### src/rtl/cpu_pkg.sv
// Shared CPU definitions: fetch FSM states, the two-word opcode and redirect vectors.
package cpu_pkg;

    typedef enum logic {
        FETCH = 1'b0,
        IMM   = 1'b1
    } fetch_state_e;

    localparam logic [3:0] OPC_IMM       = 4'd8;
    localparam int         CPU_RESET_VEC = 32;
    localparam int         CPU_INT_VEC   = 0;

endpackage

### src/rtl/fetch_pc_arbiter.sv
// Combinational PC redirect priority mux: exception, interrupt, pop_pc, jump, then sequential PC.
module fetch_pc_arbiter
    import cpu_pkg::*;
#(
    parameter int              PC_W      = 32,
    parameter logic [PC_W-1:0] RESET_VEC = PC_W'(CPU_RESET_VEC),
    parameter logic [PC_W-1:0] INT_VEC   = PC_W'(CPU_INT_VEC)
) (
    input  fetch_state_e    state,
    input  logic            int_pend,
    input  logic            exception,
    input  logic            pop_pc,
    input  logic [PC_W-1:0] pc_pop,
    input  logic            jmp,
    input  logic [PC_W-1:0] pc_jmp,
    input  logic [PC_W-1:0] pc_seq,
    output logic [PC_W-1:0] pc_next,
    output logic            redirect,
    output logic            int_take
);

    // Interrupts are only taken in FETCH so a two-word instruction is never split.
    always_comb begin
        pc_next  = pc_seq;
        redirect = 1'b0;
        int_take = 1'b0;
        if (exception) begin
            pc_next  = RESET_VEC;
            redirect = 1'b1;
        end else if (int_pend && state == FETCH) begin
            pc_next  = INT_VEC;
            redirect = 1'b1;
            int_take = 1'b1;
        end else if (pop_pc) begin
            pc_next  = pc_pop;
            redirect = 1'b1;
        end else if (jmp) begin
            pc_next  = pc_jmp;
            redirect = 1'b1;
        end
    end

endmodule

### src/rtl/fetch_unit.sv
// Instruction-fetch stage with two-word immediate assembly and redirect arbitration.
// Optional performance counters are enabled by defining FETCH_PERF_CNT_EN.
module fetch_unit
    import cpu_pkg::*;
#(
    parameter int                 PC_W      = 32,
    parameter int                 INSTR_W   = 16,
    parameter int                 OPC_W     = 4,
    parameter logic [OPC_W-1:0]   IMM_OPC   = OPC_W'(OPC_IMM),
    parameter logic [PC_W-1:0]    RESET_VEC = PC_W'(CPU_RESET_VEC),
    parameter logic [PC_W-1:0]    INT_VEC   = PC_W'(CPU_INT_VEC)
) (
    input  logic               clk,
    input  logic               reset,
    output logic [PC_W-1:0]    imem_addr,
    input  logic [INSTR_W-1:0] imem_rdata,
    input  logic               interrupt,
    input  logic               set_int,
    input  logic               exception,
    input  logic               pop_pc,
    input  logic [PC_W-1:0]    pc_pop,
    input  logic               jmp,
    input  logic [PC_W-1:0]    pc_jmp,
    output logic               out_valid,
    input  logic               out_ready,
    output logic [INSTR_W-1:0] out_instr,
    output logic [INSTR_W-1:0] out_imm,
    output logic [PC_W-1:0]    out_pc_ret,
`ifdef FETCH_PERF_CNT_EN
    output logic [31:0]        perf_fetched,
    output logic [31:0]        perf_stalls,
`endif
    output logic               out_int
);

    fetch_state_e       state, state_next;
    logic [PC_W-1:0]    pc, pc_inc, pc_seq, pc_next;
    logic [INSTR_W-1:0] hold;
    logic               hold_load;
    logic               int_pend;
    logic               bundle_valid;
    logic               redirect, int_take;
    logic               is_imm;

    assign pc_inc     = pc + PC_W'(1);
    assign is_imm     = (imem_rdata[INSTR_W-1 -: OPC_W] == IMM_OPC);
    assign imem_addr  = pc;
    assign out_pc_ret = pc_inc;

    fetch_pc_arbiter #(
        .PC_W      (PC_W),
        .RESET_VEC (RESET_VEC),
        .INT_VEC   (INT_VEC)
    ) u_arbiter (
        .state     (state),
        .int_pend  (int_pend),
        .exception (exception),
        .pop_pc    (pop_pc),
        .pc_pop    (pc_pop),
        .jmp       (jmp),
        .pc_jmp    (pc_jmp),
        .pc_seq    (pc_seq),
        .pc_next   (pc_next),
        .redirect  (redirect),
        .int_take  (int_take)
    );

    // The FETCH->IMM step ignores out_ready: the first word is never presented alone.
    always_comb begin
        state_next   = state;
        pc_seq       = pc;
        hold_load    = 1'b0;
        bundle_valid = 1'b0;
        out_instr    = imem_rdata;
        out_imm      = '0;
        unique case (state)
            FETCH: begin
                if (is_imm) begin
                    hold_load  = 1'b1;
                    pc_seq     = pc_inc;
                    state_next = IMM;
                end else begin
                    bundle_valid = 1'b1;
                    if (out_ready) pc_seq = pc_inc;
                end
            end
            IMM: begin
                bundle_valid = 1'b1;
                out_instr    = hold;
                out_imm      = reset ? '0 : imem_rdata;
                if (out_ready) begin
                    pc_seq     = pc_inc;
                    state_next = FETCH;
                end
            end
            default: state_next = FETCH;
        endcase
        if (redirect) state_next = FETCH;
    end

    assign out_valid = bundle_valid & ~redirect & ~reset;
    assign out_int   = int_take & ~reset;

    always_ff @(posedge clk) begin
        if (reset) begin
            pc       <= RESET_VEC;
            state    <= FETCH;
            int_pend <= 1'b0;
            hold     <= '0;
        end else begin
            pc       <= pc_next;
            state    <= state_next;
            int_pend <= (int_pend & ~int_take) | interrupt | set_int;
            if (redirect)       hold <= '0;
            else if (hold_load) hold <= imem_rdata;
        end
    end

`ifdef FETCH_PERF_CNT_EN
    // Counters saturate rather than wrap so long runs stay meaningful.
    always_ff @(posedge clk) begin
        if (reset) begin
            perf_fetched <= '0;
            perf_stalls  <= '0;
        end else begin
            if (out_valid && out_ready && perf_fetched != 32'hFFFF_FFFF)
                perf_fetched <= perf_fetched + 32'd1;
            if (out_valid && !out_ready && perf_stalls != 32'hFFFF_FFFF)
                perf_stalls <= perf_stalls + 32'd1;
        end
    end
`endif

endmodule

### config.mk
export PLATFORM = asap7
export DESIGN_NAME = fetch_unit
export DESIGN_NICKNAME = d
export VERILOG_FILES = /design/src/rtl/cpu_pkg.sv /design/src/rtl/fetch_pc_arbiter.sv /design/src/rtl/fetch_unit.sv
export SDC_FILE = /design/constraint.sdc
export NUM_CORES = 1
export LEC_CHECK = 0
export BUFFER_PORTS_ARGS = -buffer_cell BUFx4_ASAP7_75t_R
export CORE_ASPECT_RATIO = 1.75
export CORE_UTILIZATION = 51
export CORNER = TC
export DETAILED_ROUTE_END_ITERATION = 7
export MAX_ROUTING_LAYER = M5
export PLACE_DENSITY = 0.84
export SETUP_SLACK_MARGIN = 50.0
export SYNTH_ARGS = -nofsm -noshare
export SYNTH_HDL_FRONTEND = slang
export SYNTH_SLANG_ARGS = --single-unit
### constraint.sdc
# times in ps, capacitances in fF
create_clock -name clk -period 840 [get_ports clk]
set_clock_uncertainty 10 [all_clocks]
set_input_delay 126 -clock clk [delete_from_list [all_inputs] [get_ports clk]]
set_output_delay 126 -clock clk [all_outputs]
set_load 0.5 [all_outputs]
=== Yosys cells after proc, flatten, opt, wreduce, memory -nomap -nowiden ===
Cells that the tools add are included.

* Muxes and demuxes: 21
* $lt $le $gt $ge: 0
* Shift-type cells: 0
* Div/mod/pow operators: 0
* Equal/unequal tests: 1
* Bitwise operators: 10
* Multipliers: 0
* Add/subtract/negate cells: 1
* Reductions and logical operators: 4

{| class="wikitable"
|+ Operators by type and width
! cell !! count
|-
| 2-to-1 mux 32 bit || 4
|-
| one-hot mux 32 bit (2 select lines) || 1
|-
| 2-to-1 mux 16 bit || 3
|-
| adder 32 x 1 -> 32 bit (second input constant) || 1
|-
| 2-to-1 mux 1 bit || 10
|-
| 2-to-1 mux 6 bit || 1
|-
| bitwise AND 1 bit || 4
|-
| == test 4 bit (second input constant) || 1
|-
| inverter 1 bit || 4
|-
| one-hot mux 1 bit (2 select lines) || 2
|-
| OR reduction 2 bit || 2
|-
| OR reduction 3 bit || 1
|-
| OR 1 bit || 2
|-
| logical AND 1 bit || 1
|}

* Bits in read-only memories: 0
* Word-level logic and storage cells: 42
* Memory bits (writable): 0
* Flip-flop bits (word level): 50
* Bits in latches: 0
* Input bits: 88
* Memories: 0
* Output and inout port bits: 98

=== Depth between registers and ports, before layout ===
Gate-level depths: netlist of run 1.

* Depth in word-level cells: 8
* Gate-level depth with buffers: 7
* Mapped depth without buffers: 5

=== Hierarchy ===
A second synthesis of run 1 with hierarchy kept.

* Cell total of the unflattened synthesis: 528
* Area, all modules: 59.778 µm²

{| class="wikitable"
|+ By module, submodules not included
! module !! sequential area each (µm²) !! instances !! area an instance (µm²) !! cells an instance
|-
| fetch_unit || 14.580 || 1 || 45.344 || 376
|-
| fetch_pc_arbiter || 0.000 || 1 || 14.434 || 152
|}

=== Worst setup path after synthesis of run 1 ===
No wires, ideal clock.

* Kind: reg2out
* Start: register pc[17] (netlist: imem_addr[17])
* End: output port out_pc_ret[31]
* Buffers on the path: 2
* Data arrival time: 280.9 ps
* Stages on the path, launching flop included: 8
* Path slack: 423.1 ps
* Data required time: 704.0 ps
* Cell sequence: DFFHQNx1 > BUFx2 > OR4x1 > OR5x1 > BUFx3 > OR3x1 > OR2x2 > XNOR2x1

* Word-level cells in the longest chain between the ends: 1

{| class="wikitable"
|+ Ends and longest elaborated chain
! element !! RTL line !! source
|-
| start: declaration || fetch_unit.sv:37 || <nowiki>logic [PC_W-1:0] pc, pc_inc, pc_seq, pc_next;</nowiki>
|-
| start signal: assignment || fetch_unit.sv:111 || <nowiki>pc <= pc_next;</nowiki>
|-
| adder 32 x 1 -> 32 bit || fetch_unit.sv:45 || <nowiki>assign pc_inc = pc + PC_W'(1);</nowiki>
|-
| end: declaration || fetch_unit.sv:28 || <nowiki>output logic [PC_W-1:0] out_pc_ret,</nowiki>
|}

No other way between the ends.

=== Final worst setup path of run 1 ===
* Start: register pc[0] (netlist: imem_addr[0])
* End: output port out_pc_ret[31]

Same word-level chain as after synthesis.

==> run summary, run 1 <==
The worst register-to-register path ends at imem_addr[27]$_SDFF_PP0_. STA classifies the critical path startpoint as a flop. Data on the critical path arrives at its endpoint at 433 ps. The average size of a mapped cell came out at 0.118 sq um. The die boundary width is a little under 10 microns. The max-capacitance violation count came out at 0. Across all register-to-register paths, the minimum setup slack is 453 ps. In the routed layout, each cell is associated on average with a via count of 7.08. Across the VDD grid, the largest voltage drop is 0.000821 V. The mapped netlist covers 55.9 sq um.

The startpoint identified for the worst register-to-register timing path is imem_addr[0]$_SDFF_PP0_. For this design the ratio of total power to cell area is about 2100 nW/um^2. The post-CTS resize count came out at 0.

The final critical delay including setup and external delays came out at 569 ps. The most critical setup path has its endpoint at out_pc_ret[31]. The synthesized netlist contains 32 unique library cells. The number of buffers added by the clock tree synthesis step is 5. The clock tree from TritonCTS is built. The number of hold buffers added after cts is 0.

The area of combinational cells with multiple inputs is approximately 36 sq um. The net count after synthesis is 563. The run finished with clean final reports. The cell count of the worst reg-to-reg path is 5. The clock slew seen by the registers of the worst setup and hold paths is ~29 ps. Of the synthesized area, sequential elements account for 0.261. The biggest area contributor in the post-synthesis netlist is DFFHQNx1.

The leakage power figure is 0.0781 uW. The actual transition at the worst max-transition pin is 240 ps. The number of cell rows came out at 50. The path class of the tightest hold or removal check is reg2reg.

The number of sinks driven by the clock tree came out at 50. The floorplan step defined a die boundary enclosing 157 sq um. The maximum buffer depth of the clock tree is 2. The count of pins over their slew limit came out at 0. The maximum number of pins on one net before global-route repair is 37. The Yosys warning count is 1.

Ranked by total cell area, the synthesized netlist is headed by DFFHQNx1, OA211x2, OA21x2. The iteration-0 DRC count of the detailed router is 120. The H-tree depth is 2.

The detailed-placement wirelength estimate is 1.35 mm. CTS placed an instance of BUFx4 at the clock tree root. The total cell area at the placement stage is 75.0 sq um.

STA classifies the critical path endpoint as an output port. Port buffering added 185 buffers. The number of antenna repair diodes came out at 0. For this run the aggregate overflow at the end of global routing stands at 0.

For this design the top-level I/O count stands at about 190. Counting flops with an async set or reset pin after synthesis yields a share of 0. Once layout is done, the placed cells without fillers occupy 75.9 sq um.

Setup repair after global routing left no endpoint under its margin. The commonest cells after synthesis are DFFHQNx1, INVx1, NAND2x1, OA211x2, AND2x2. The routed layout has 5,183 vias. The worst hold margin is 46.0 ps. The layout net count is between 700 and 800. Once detail routing completed, the nets flagged for antenna violations numbered 0. The post-layout worst setup margin is 271 ps.

The total negative slack for setup checks is 0 ps. The first-pass GRT wire length came out at around 2.5 mm. Routability-driven placement finished with a final weighted congestion of just under 0.7. Before antenna repair, the detailed router went through 4 iterations.

The number of hold-slack violations in the final timing report is 0. The average detailed-routed wire length per instance is 2.28 microns. Measured against its own limit, the worst slew margin works out to 0.251. The share of synthesized area in the top cell type comes to 0.261. The effective utilization at floorplan came out at 0.525. The beginning of the critical path is imem_addr[0]$_SDFF_PP0_. The fraction of the cycle the final worst path needs is 0.677.

Excluding fillers, the count of instances in the completed layout stands at 732. The register area is 14.6 sq um. Along the worst path, the maximum fanout reaches 16. Once the clock tree was built, the setup fixing pass inserted 0 buffers. The instance count of the mapped netlist came out at 475.

The maximum clock frequency came out at 1760 MHz. Yosys instantiated no cell more often than DFFHQNx1. The total track usage came out at 0.165.

The number of cells in the design after placement is 724. The critical path class is reg2out. The core outline area came out at roughly 110 sq um. The count of final setup violators is 0.

The remaining routing DRC violations is 0. From synthesis to final layout, the design area changed by 35.9%. The fill cell total of the finished layout came out at 573.

Timing analysis after detailed placement gives a worst setup slack of 334 ps. The die boundary height came out at ~16 microns. The synthesized design contains 50 register bits.

The via count of the first global-routing pass came out at a little over 5,000. At the worst endpoint, the required time is between 700 and 800 ps. In the final layout, the share of cells above drive strength 1 is 0.551. After detailed routing, the total wire length is around 1.7 mm. The clock latency on the worst-skew pair is 60 ps.

In the synthesized netlist the dominant register cell turns out to be DFFHQNx1.
logic make-up after synthesis:
logic type,after synthesis,share of synthesized area
flops,50,0.261
compound gates,144,0.308
buf+inv,84,0.0861
xor+xnor,19,0.0551
simple gates,178,0.290
how the worst min path moves through the flow:
stage	startpoint	end	cells after the start	slack [ps]
floorplan	hold[15]$_SDFFE_PP0P_	hold[15]$_SDFFE_PP0P_	1	44
global placement	hold[15]$_SDFFE_PP0P_	hold[15]$_SDFFE_PP0P_	1	45
detailed placement	hold[15]$_SDFFE_PP0P_	hold[15]$_SDFFE_PP0P_	1	45
CTS	hold[15]$_SDFFE_PP0P_	hold[15]$_SDFFE_PP0P_	1	46
global route	hold[15]$_SDFFE_PP0P_	hold[15]$_SDFFE_PP0P_	1	48
finish	hold[15]$_SDFFE_PP0P_	hold[15]$_SDFFE_PP0P_	1	46
stage by stage:
stage	util	power, uW
global route	0.713	167
global placement	0.705	123
floorplan	-	101
CTS	0.713	163
finish	0.713	163
detailed placement	0.705	123
report_power, final:
group | internal, uW | switching [uW]
Sequential | 72.3 | 2.70
Clock | 19.2 | 23.2
Combinational | 28.4 | 17.1
Total | 120 | 43.0
registers in the layout (all words and copies together), names as in the netlist:
signal / count
hold: 16
imem_addr: 32
int_pend: 1
state: 1
per-layer routing:
layer  wire length [microns]  track usage  vias to the layer above  part of all wire
M1                         -            -                     1986                 -
M2                       501        0.226                     2671              0.30
M3                       869        0.292                      420              0.52
M4                       193       0.0474                      106              0.12
M5                       105       0.0458                        0             0.063
M6                         0            -                        0                 0
M7                         0            -                        -                 0
critical path, stage by stage, from the launching register on:
cell,delay (ps)
DFFHQNx1,78
OR5x1,97
OR4x1,67
OR3x1,46
OR2x2,32
XNOR2x1,20
BUFx4,27
final cells by class:
cell class                 instances  share of cell area
clock buffer                       8              0.0119
inverter                          47              0.0271
multi-input combinational        341               0.481
sequential                        50               0.192
tap                              100              0.0384
timing repair buffer             186               0.250
placed cells by master (no fill, tap or decap), drive strengths merged:
cell	instances
AO221	14
AND4	2
OR4	15
NOR2	23
AO32	3
AOI221	3
AND5	1
OR2	14
OR5	4
OA21	36
AND3	14
AOI21	6
NAND2	38
AO22	2
OA211	38
OAI21	7
OA22	10
OA31	1
AOI22	2
AO21	17
AND2	37
OR3	27
NOR3	3
DFFHQN	50
XOR2	1
AO222	1
AOI211	4
INV	47
XNOR2	18
BUF	194
No activity file was read; power rests on OpenSTA's default activity.
==> run 2: changes to the inputs <==
--- a/config.mk
+++ b/config.mk
@@ -7,11 +7,11 @@
 export LEC_CHECK = 0
 export BUFFER_PORTS_ARGS = -buffer_cell BUFx4_ASAP7_75t_R
 export CORE_ASPECT_RATIO = 1.75
-export CORE_UTILIZATION = 51
+export CORE_UTILIZATION = 45
 export CORNER = TC
 export DETAILED_ROUTE_END_ITERATION = 7
 export MAX_ROUTING_LAYER = M5
-export PLACE_DENSITY = 0.84
+export PLACE_DENSITY = 0.79
 export SETUP_SLACK_MARGIN = 50.0
 export SYNTH_ARGS = -nofsm -noshare
 export SYNTH_HDL_FRONTEND = slang
==> constraint.sdc (replaced) <==
# times in ps, capacitances in fF
create_clock -name clk -period 500 [get_ports clk]
set_clock_uncertainty 10 [all_clocks]
set_input_delay 75 -clock clk [delete_from_list [all_inputs] [get_ports clk]]
set_output_delay 75 -clock clk [all_outputs]
set_load 0.5 [all_outputs]
==> run 2 against run 1 <==
First-iteration DRC count decreased by 28%. Routed wire length increased by 4.4%. Setup slack worse by 210 ps. Global-route usage decreased by 1.1 points. Worst hold slack got worse by 10 ps. Highest routed layer unchanged. Final area grew 3.0%. Utilization is 7.3 points lower. Via count grew 2.3%. Non-clock buffer count is 23 higher.
==> run summary, run 2 (synthesis results as in run 1) <==
The clock slew seen by the registers of the worst setup and hold paths came out at 28 ps (was 29 ps). The leakage power figure came out at 0.0827 uW (was 0.0781 uW). The average detailed-routed wire length per instance came out at 2.28 microns (about the same). The number of buffer cells added on primary ports came out at 185 (unchanged). The final non-filler cell area is 78.1 sq um (was 75.9 sq um). The number of sinks driven by the clock tree is 50 (unchanged). The number of antenna repair diodes is 0 (unchanged).

Most used cells in the layout excluding fill and tap cells: BUFx4, INVx1, DFFHQNx1 (was BUFx4, DFFHQNx1, INVx1). The maximum clock frequency is 2260 MHz. Result of the run: finished clean (unchanged). The post-detailed-routing wire length is 1.74 mm (was 1.67 mm). The maximum buffer depth of the clock tree is 2 (unchanged). The remaining routing DRC violations came out at 0 (unchanged). The number of hold buffers added after cts is 0 (unchanged). The final core utilization is 0.640 (was 0.713). The actual transition at the worst max-transition pin came out at 130 ps (was 240 ps). The critical register-to-register path endpoint is imem_addr[30]$_SDFF_PP0_ (was imem_addr[27]$_SDFF_PP0_). The effective utilization at floorplan is 0.458 (was 0.525).

The number of cells in the finished layout apart from fillers is 762 (was 732). The layout net count is 742 (was 719). The cell area power density came to 3380 nW/um^2 (was 2150 nW/um^2).

The highest ir drop seen on vdd came out at 0.00162 V (was 0.000821 V). The start of the worst register-to-register path was state$_SDFF_PP0_ (was imem_addr[0]$_SDFF_PP0_). The kind of capture point of the worst setup path is an output port (unchanged). The critical path class is reg2out (unchanged). The share of post-route cells with drive strength above 1 was 0.580 (was 0.551).

The worst min-delay path endpoint is state$_SDFF_PP0_ (was hold[15]$_SDFFE_PP0P_). The H-tree depth came to 2 (unchanged). The signal arrival time at the worst endpoint came out at 358 ps (was 433 ps). The data required time of the worst path came to 415 ps (was 704 ps). The number of cells in the design after placement came out at 738 (was 724). The power share of the sequential group was 0.474 (was 0.460). The number of hold-slack violations in the final timing report came to 0 (unchanged). The worst min-delay path class is in2reg (was reg2reg). The proportion of power drawn by combinational gates came out at 0.302 (was 0.280). The residual overflow from global routing is 0 (unchanged). The first-pass GRT wire length was 2.67 mm (was 2.52 mm). The normalized max-slew margin is 0.594 (was 0.251). The count of antenna-violating nets left after detailed routing came out at 0 (unchanged). The total die area came out at 174 sq um (was 157 sq um). The most common cell after layout, fill and taps aside is BUFx4 (unchanged). The clock tree from TritonCTS is built (unchanged). The maximum number of pins on one net before global-route repair is 37 (unchanged). The layer with the highest usage is M3 (unchanged). The reported net switching power is 71.1 uW (was 43.0 uW). The clock latency on the worst-skew pair was 59 ps (was 60 ps). The total track usage came to 0.155 (was 0.165).

The proportion of power drawn by the clock network came out at 0.224 (was 0.260). The total negative slack for setup checks is 0 ps (unchanged). The M4 usage in global routing came out at 0.0402 (was 0.0474). Setup repair after global routing missed its margin: true (was false). The combined buffer and inverter count along the critical path came out at 1 (unchanged). The total cell area at the placement stage was 75.8 sq um (was 75.0 sq um). The max-capacitance violation count was 0 (unchanged).

The number of buffers added by the clock tree synthesis step came out at 5 (unchanged). The nature of the critical path startpoint is a flop (unchanged). The count of final setup violators is 0 (unchanged).

The die boundary height is 16.7 microns (was 15.8 microns). The worst stage delay on the critical path was 74 ps (was 97 ps). The detailed-placement wirelength estimate is 1.39 mm (was 1.35 mm).

The fraction of M3 tracks used by global routing is 0.279 (was 0.292). The maximum fanout along the worst path is 12 (was 16). The cell count of the worst reg-to-reg path came out at 5 (unchanged). The cell type group with the largest total delay on the critical path was simple AND/OR/NAND/NOR gates (unchanged). The slowest library cell on the worst path is OR5x1 (unchanged). The fraction of the cycle the final worst path needs is 0.885.

The die boundary width came out at 10.4 microns (was 9.91 microns). The count of TritonRoute iterations in the first routing pass came out at 4 (unchanged). The cell count of the worst hold path is 3 (was 1). The slack of the worst reg-to-reg path is 165 ps (was 453 ps). The via count of the first global-routing pass came to 5,206 (was 5,089).

The M2 track demand over resource came to 0.206 (was 0.226). The number of ports placed on the die boundary came out at 186 (unchanged). The cell-internal power came out at 193 uW (was 120 uW). The iteration-0 DRC count of the detailed router is 86 (was 120). The beginning of the worst hold path is out_ready (was hold[15]$_SDFFE_PP0P_). The switching share of power came out at 0.269 (was 0.264).

The root buffer selected by CTS is BUFx4 (unchanged). The average via count per standard cell is 6.96 (was 7.08). The overall via count from detail_route is 5,303 (was 5,183). The final critical delay including setup and external delays came out at 443 ps. The number of cell rows is 54 (was 50).

The core outline area is 122 sq um (was 106 sq um). The routability congestion estimate is 0.672 (was 0.674). The area growth from synthesis to layout came out at 39.9% (was 35.9%). CP cell instances: OR3x2, OR5x1, OR3x1, AND2x2, BUFx4 (was OR5x1, OR4x1, OR3x1, OR2x2, XNOR2x1, BUFx4).

The flip-flop count of the largest register after layout came to 32 (unchanged). The count of pins over their slew limit is 0 (unchanged).
run 2: power by group through the flow:
stage               clock network, uW  registers (uW)  logic, uW
floorplan                           0             129       40.4
global placement                    0             131       76.6
detailed placement                  0             131       76.9
CTS                              59.2             125       79.3
global route                     62.3             125       82.7
finish                           59.1             125       79.8
run 2: worst max path at each step:
| stage | from | endpoint | slack, ps | cells past startpoint |
|---|---|---|---|---|
| global placement | imem_addr[0]$_SDFF_PP0_ | out_pc_ret[17] | 81 | 6 |
| detailed placement | imem_addr[0]$_SDFF_PP0_ | out_pc_ret[17] | 78 | 6 |
| finish | imem_addr[6]$_SDFF_PP0_ | out_pc_ret[24] | 57 | 5 |
| global route | imem_addr[14]$_SDFF_PP0_ | out_pc_ret[31] | 47 | 6 |
| floorplan | imem_addr[17]$_SDFF_PP0_ | out_pc_ret[31] | 134 | 7 |
| CTS | imem_addr[0]$_SDFF_PP0_ | out_pc_ret[17] | 50 | 6 |
run 2: cell type report:
type                    instances  area (sq um)
flip-flops and latches         50          14.7
fillers                       683          43.9
clock buffers                   7         0.656
multi-input cells             341          36.5
well taps                     108          3.15
repair buffers                209          21.1
inverters                      47          2.06
run 2: stage by stage:
step	setup slack (ps)	power [uW]	hold slack, ps
3_5_place_dp	77.9	208	45.7
2_1_floorplan	134	170	43.6
4_1_cts	50.2	264	35.5
3_3_place_gp	80.8	208	45.1
6_report	57.4	264	35.8
5_1_grt	46.9	270	34.2
run 2: routing by layer:
layer | share of wire | wire length [microns]
M2 | 0.30 | 520
M3 | 0.54 | 945
M4 | 0.097 | 169
M5 | 0.061 | 106
M6 | 0 | 0
M7 | 0 | 0
run 2: worst min-delay path, cell delays in order:
cell	delay [ps]
BUFx4	21
OAI21x1	8
AND2x2	18
run 2: what timing repair did:
| action | in CTS | in global routing |
|---|---|---|
| setup buffers | 11 | 6 |
| pin swaps | 3 | 4 |
| resized for setup | 10 | 3 |
| cloned | 0 | 0 |
| endpoints found under the setup margin | 10 | 9 |
==> run 3: changes to the inputs <==
--- a/config.mk
+++ b/config.mk
@@ -7,7 +7,7 @@
 export LEC_CHECK = 0
 export BUFFER_PORTS_ARGS = -buffer_cell BUFx4_ASAP7_75t_R
 export CORE_ASPECT_RATIO = 1.75
-export CORE_UTILIZATION = 45
+export CORE_UTILIZATION = 46
 export CORNER = TC
 export DETAILED_ROUTE_END_ITERATION = 7
 export MAX_ROUTING_LAYER = M5
@@ -15,4 +15,6 @@
 export SETUP_SLACK_MARGIN = 50.0
 export SYNTH_ARGS = -nofsm -noshare
 export SYNTH_HDL_FRONTEND = slang
+export SYNTH_HIERARCHICAL = 1
+export SYNTH_MINIMUM_KEEP_SIZE = 0
 export SYNTH_SLANG_ARGS = --single-unit
==> run 3 against run 2 <==
Sequential power barely moved. Critical path type unchanged. Worst hold slack better by 2.4 ps. Final area grew 4.2%. Power grew 2.4%. Setup slack got worse by 4.3 ps. Highest routed layer unchanged. Critical path depth grew 2. Clock power barely moved.
==> run summary, run 3 <==
The remaining routing DRC violations is 0 (unchanged). The signal arrival time at the worst endpoint was 362 ps (was 358 ps). The cell count of the worst reg-to-reg path came out at 9 (was 5). The H-tree depth is 2 (unchanged).

The number of synthesized register bits came out at 50 (unchanged). The number of cells in the design after placement is 796 (was 738). The data required time of the worst path was 415 ps (about the same). The most common cell after layout, fill and taps aside was BUFx4 (unchanged).

The iteration-0 DRC count of the detailed router is 65 (was 86). The Yosys warning count came out at 33 (was 1). The die boundary height came out at 17.1 microns (was 16.7 microns).

The kind of capture point of the worst setup path is an output port (unchanged). The count of antenna-violating nets left after detailed routing came out at 0 (unchanged). The normalized max-slew margin is 0.601 (was 0.594). The final critical delay including setup and external delays came out at 447 ps (was 443 ps). The nature of the critical path startpoint was a flop (unchanged). The total die area is 181 sq um (was 174 sq um).

The sum of routed wire segments on M2 is 520 microns (unchanged). The post-layout worst setup margin was 53.1 ps (was 57.4 ps). The number of antenna repair diodes is 0 (unchanged). The detailed-placement wirelength estimate came to 1.32 mm (was 1.39 mm). The instance count of the mapped netlist is 528 (was 475). The length of routed M4 wiring is 189 microns (was 169 microns).

The clock slew seen by the registers of the worst setup and hold paths came out at 28 ps (about the same). The count of TritonRoute iterations in the first routing pass was 4 (unchanged). The critical path class is reg2out (unchanged). The worst min-delay path class is in2reg (unchanged).

The overall via count from detail_route came out at 5,374 (was 5,303). The highest ir drop seen on vdd is 0.00156 V (was 0.00162 V). The count of pins over their slew limit is 0 (unchanged). The number of cells in the finished layout apart from fillers is 818 (was 762). The die boundary width was 10.6 microns (was 10.4 microns). The via count of the first global-routing pass is 5,490 (was 5,206). The area share of the largest cell type after synthesis came to 0.244 (was 0.261). The number of sinks driven by the clock tree is 50 (unchanged). The clock tree from TritonCTS is built (unchanged).

The first-pass GRT wire length came out at 2.61 mm (was 2.67 mm). The worst min-delay path endpoint is state$_SDFF_PP0_ (unchanged). The leakage power figure is 0.0912 uW (was 0.0827 uW). Result of the run: finished clean (unchanged). The number of hold-slack violations in the final timing report came out at 0 (unchanged).

The slack of the worst reg-to-reg path came to 111 ps (was 165 ps). The main flop type after synthesis is DFFHQNx1 (unchanged). The post-detailed-routing wire length came out at 1.70 mm (was 1.74 mm). The fraction of the cycle the final worst path needs came out at 0.894 (was 0.885).

The cell with the most instances after synthesis was AND2x2 (was DFFHQNx1). The number of buffers added by the clock tree synthesis step came out at 5 (unchanged). The number of hold buffers added after cts came out at 0 (unchanged). The M3 layer wire length in the routed design came out at 868 microns (was 945 microns).

The clock latency on the worst-skew pair is 59 ps (about the same). The net count after synthesis is 616 (was 563). The number of cell rows is 55 (was 54). The actual transition at the worst max-transition pin came out at 128 ps (was 130 ps). The critical register-to-register path endpoint is imem_addr[23]$_SDFF_PP0_ (was imem_addr[30]$_SDFF_PP0_). The number of ports placed on the die boundary is 186 (unchanged). The cell type with the highest aggregate area in the netlist is DFFHQNx1 (unchanged). The flip-flop count of the largest register after layout came out at 32 (unchanged). The count of final setup violators is 0 (unchanged).

The fraction of registers with async set/reset came to 0 (unchanged). The beginning of the worst hold path is out_ready (unchanged). The total cell area at the placement stage is 79.2 sq um (was 75.8 sq um). The total track usage is 0.148 (was 0.155). The maximum number of pins on one net before global-route repair came to 37 (unchanged). The max-capacitance violation count was 0 (unchanged). The area growth from synthesis to layout came out at 36.2% (was 39.9%). Most frequent cells after synthesis: AND2x2, DFFHQNx1, INVx1 (was DFFHQNx1, INVx1, NAND2x1, OA211x2, AND2x2). The cell count of the worst hold path was 3 (unchanged). The average via count per standard cell came out at 6.57 (was 6.96). The effective utilization at floorplan is 0.469 (was 0.458). The maximum buffer depth of the clock tree came out at 2 (unchanged). Setup repair after global routing missed its margin: true (unchanged). The final non-filler cell area is 81.4 sq um (was 78.1 sq um). The total negative slack for setup checks came out at 0 ps (unchanged). The average size of a mapped cell is 0.113 sq um (was 0.118 sq um). The post-synthesis instance area came out at 59.8 sq um (was 55.9 sq um). The post-placement worst setup slack came to 62.8 ps (was 77.9 ps). The start of the worst register-to-register path was imem_addr[9]$_SDFF_PP0_ (was state$_SDFF_PP0_). The core outline area came out at 128 sq um (was 122 sq um). The post-synthesis cell type count came out at 30 (was 32).

The proportion of synthesized chip area in sequential cells was 0.244 (was 0.261). Ranking of synthesized cells by area: DFFHQNx1, AND2x2, OA211x2 (was DFFHQNx1, OA211x2, OA21x2). The residual overflow from global routing is 0 (unchanged). The routability congestion estimate is 0.670 (was 0.672). The maximum clock frequency was 2240 MHz (was 2260 MHz). Most used cells in the layout excluding fill and tap cells: BUFx4, AND2x2, DFFHQNx1 (was BUFx4, INVx1, DFFHQNx1). The maximum fanout along the worst path is 5 (was 12). The average detailed-routed wire length per instance came out at 2.07 microns (was 2.28 microns). The cell area power density came to 3320 nW/um^2 (was 3380 nW/um^2). The layout net count is 796 (was 742). The root buffer selected by CTS is BUFx4 (unchanged). The share of post-route cells with drive strength above 1 is 0.643 (was 0.580). The number of buffer cells added on primary ports is 185 (unchanged).
-- run 3: through the flow --
stage | total power (uW) | utilization | hold WS (ps)
after detailed placement | 215 | 0.621 | 45.5
after CTS | 271 | 0.633 | 36.2
after global routing | 278 | 0.639 | 36.3
final | 271 | 0.639 | 38.2
after floorplan | 178 | - | 43.7
after global placement | 214 | 0.621 | 46.0
-- run 3: cell families after synthesis --
family	share of synthesized area
AO/OA/AOI/OAI	0.239
XOR/XNOR	0.0780
AND/OR/NAND/NOR	0.347
buffers and inverters	0.0922
flip-flops	0.244
-- run 3: routing by layer --
layer | GRT usage | vias up | share of wire
M1 | - | 2117 | -
M6 | - | 0 | 0
M4 | 0.0473 | 103 | 0.11
M5 | 0.0489 | 0 | 0.069
M3 | 0.256 | 392 | 0.51
M2 | 0.197 | 2762 | 0.31
M7 | - | - | 0
-- run 3: layout make-up --
| type | instances | area (sq um) |
|---|---|---|
| Fill cell | 732 | 46.1 |
| Clock buffer | 7 | 0.656 |
| Sequential cell | 50 | 14.6 |
| Tap cell | 110 | 3.21 |
| Timing Repair Buffer | 208 | 21.0 |
| Multi-Input combinational cell | 395 | 39.8 |
| Inverter | 48 | 2.14 |
-- run 3: where the power goes --
part / internal [uW] / total [uW] / switching, uW
clock network: 22.2 / 59.2 / 37.0
logic: 55.3 / 85.8 / 30.4
registers: 121 / 126 / 4.08
total: 199 / 271 / 71.5
-- run 3: timing repair --
action,CTS,global route
pin swaps,3,2
endpoints found under the setup margin,21,5
gates cloned,0,0
endpoints found under the hold margin,0,0
resized for setup,5,1
setup buffers,7,8
-- run 3: worst max-delay path by stage --
stage                               end                     from  cells past startpoint  slack (ps)
2_1_floorplan  imem_addr[23]$_SDFF_PP0_  imem_addr[0]$_SDFF_PP0_                     10         129
3_3_place_gp   imem_addr[25]$_SDFF_PP0_  imem_addr[0]$_SDFF_PP0_                      9          72
3_5_place_dp   imem_addr[25]$_SDFF_PP0_  imem_addr[0]$_SDFF_PP0_                      9          63
4_1_cts                  out_pc_ret[23]  imem_addr[6]$_SDFF_PP0_                      7          54
5_1_grt                  out_pc_ret[23]  imem_addr[9]$_SDFF_PP0_                      7          47
6_report                 out_pc_ret[23]  imem_addr[9]$_SDFF_PP0_                      7          53
-- run 3: critical path: stages, from the launching register on --
cell      delay (ps)
DFFHQNx1          67
OR4x2             48
OR3x2             47
BUFx6f            24
OR4x1             52
OAI21x1           17
AND2x2            23
BUFx4             22
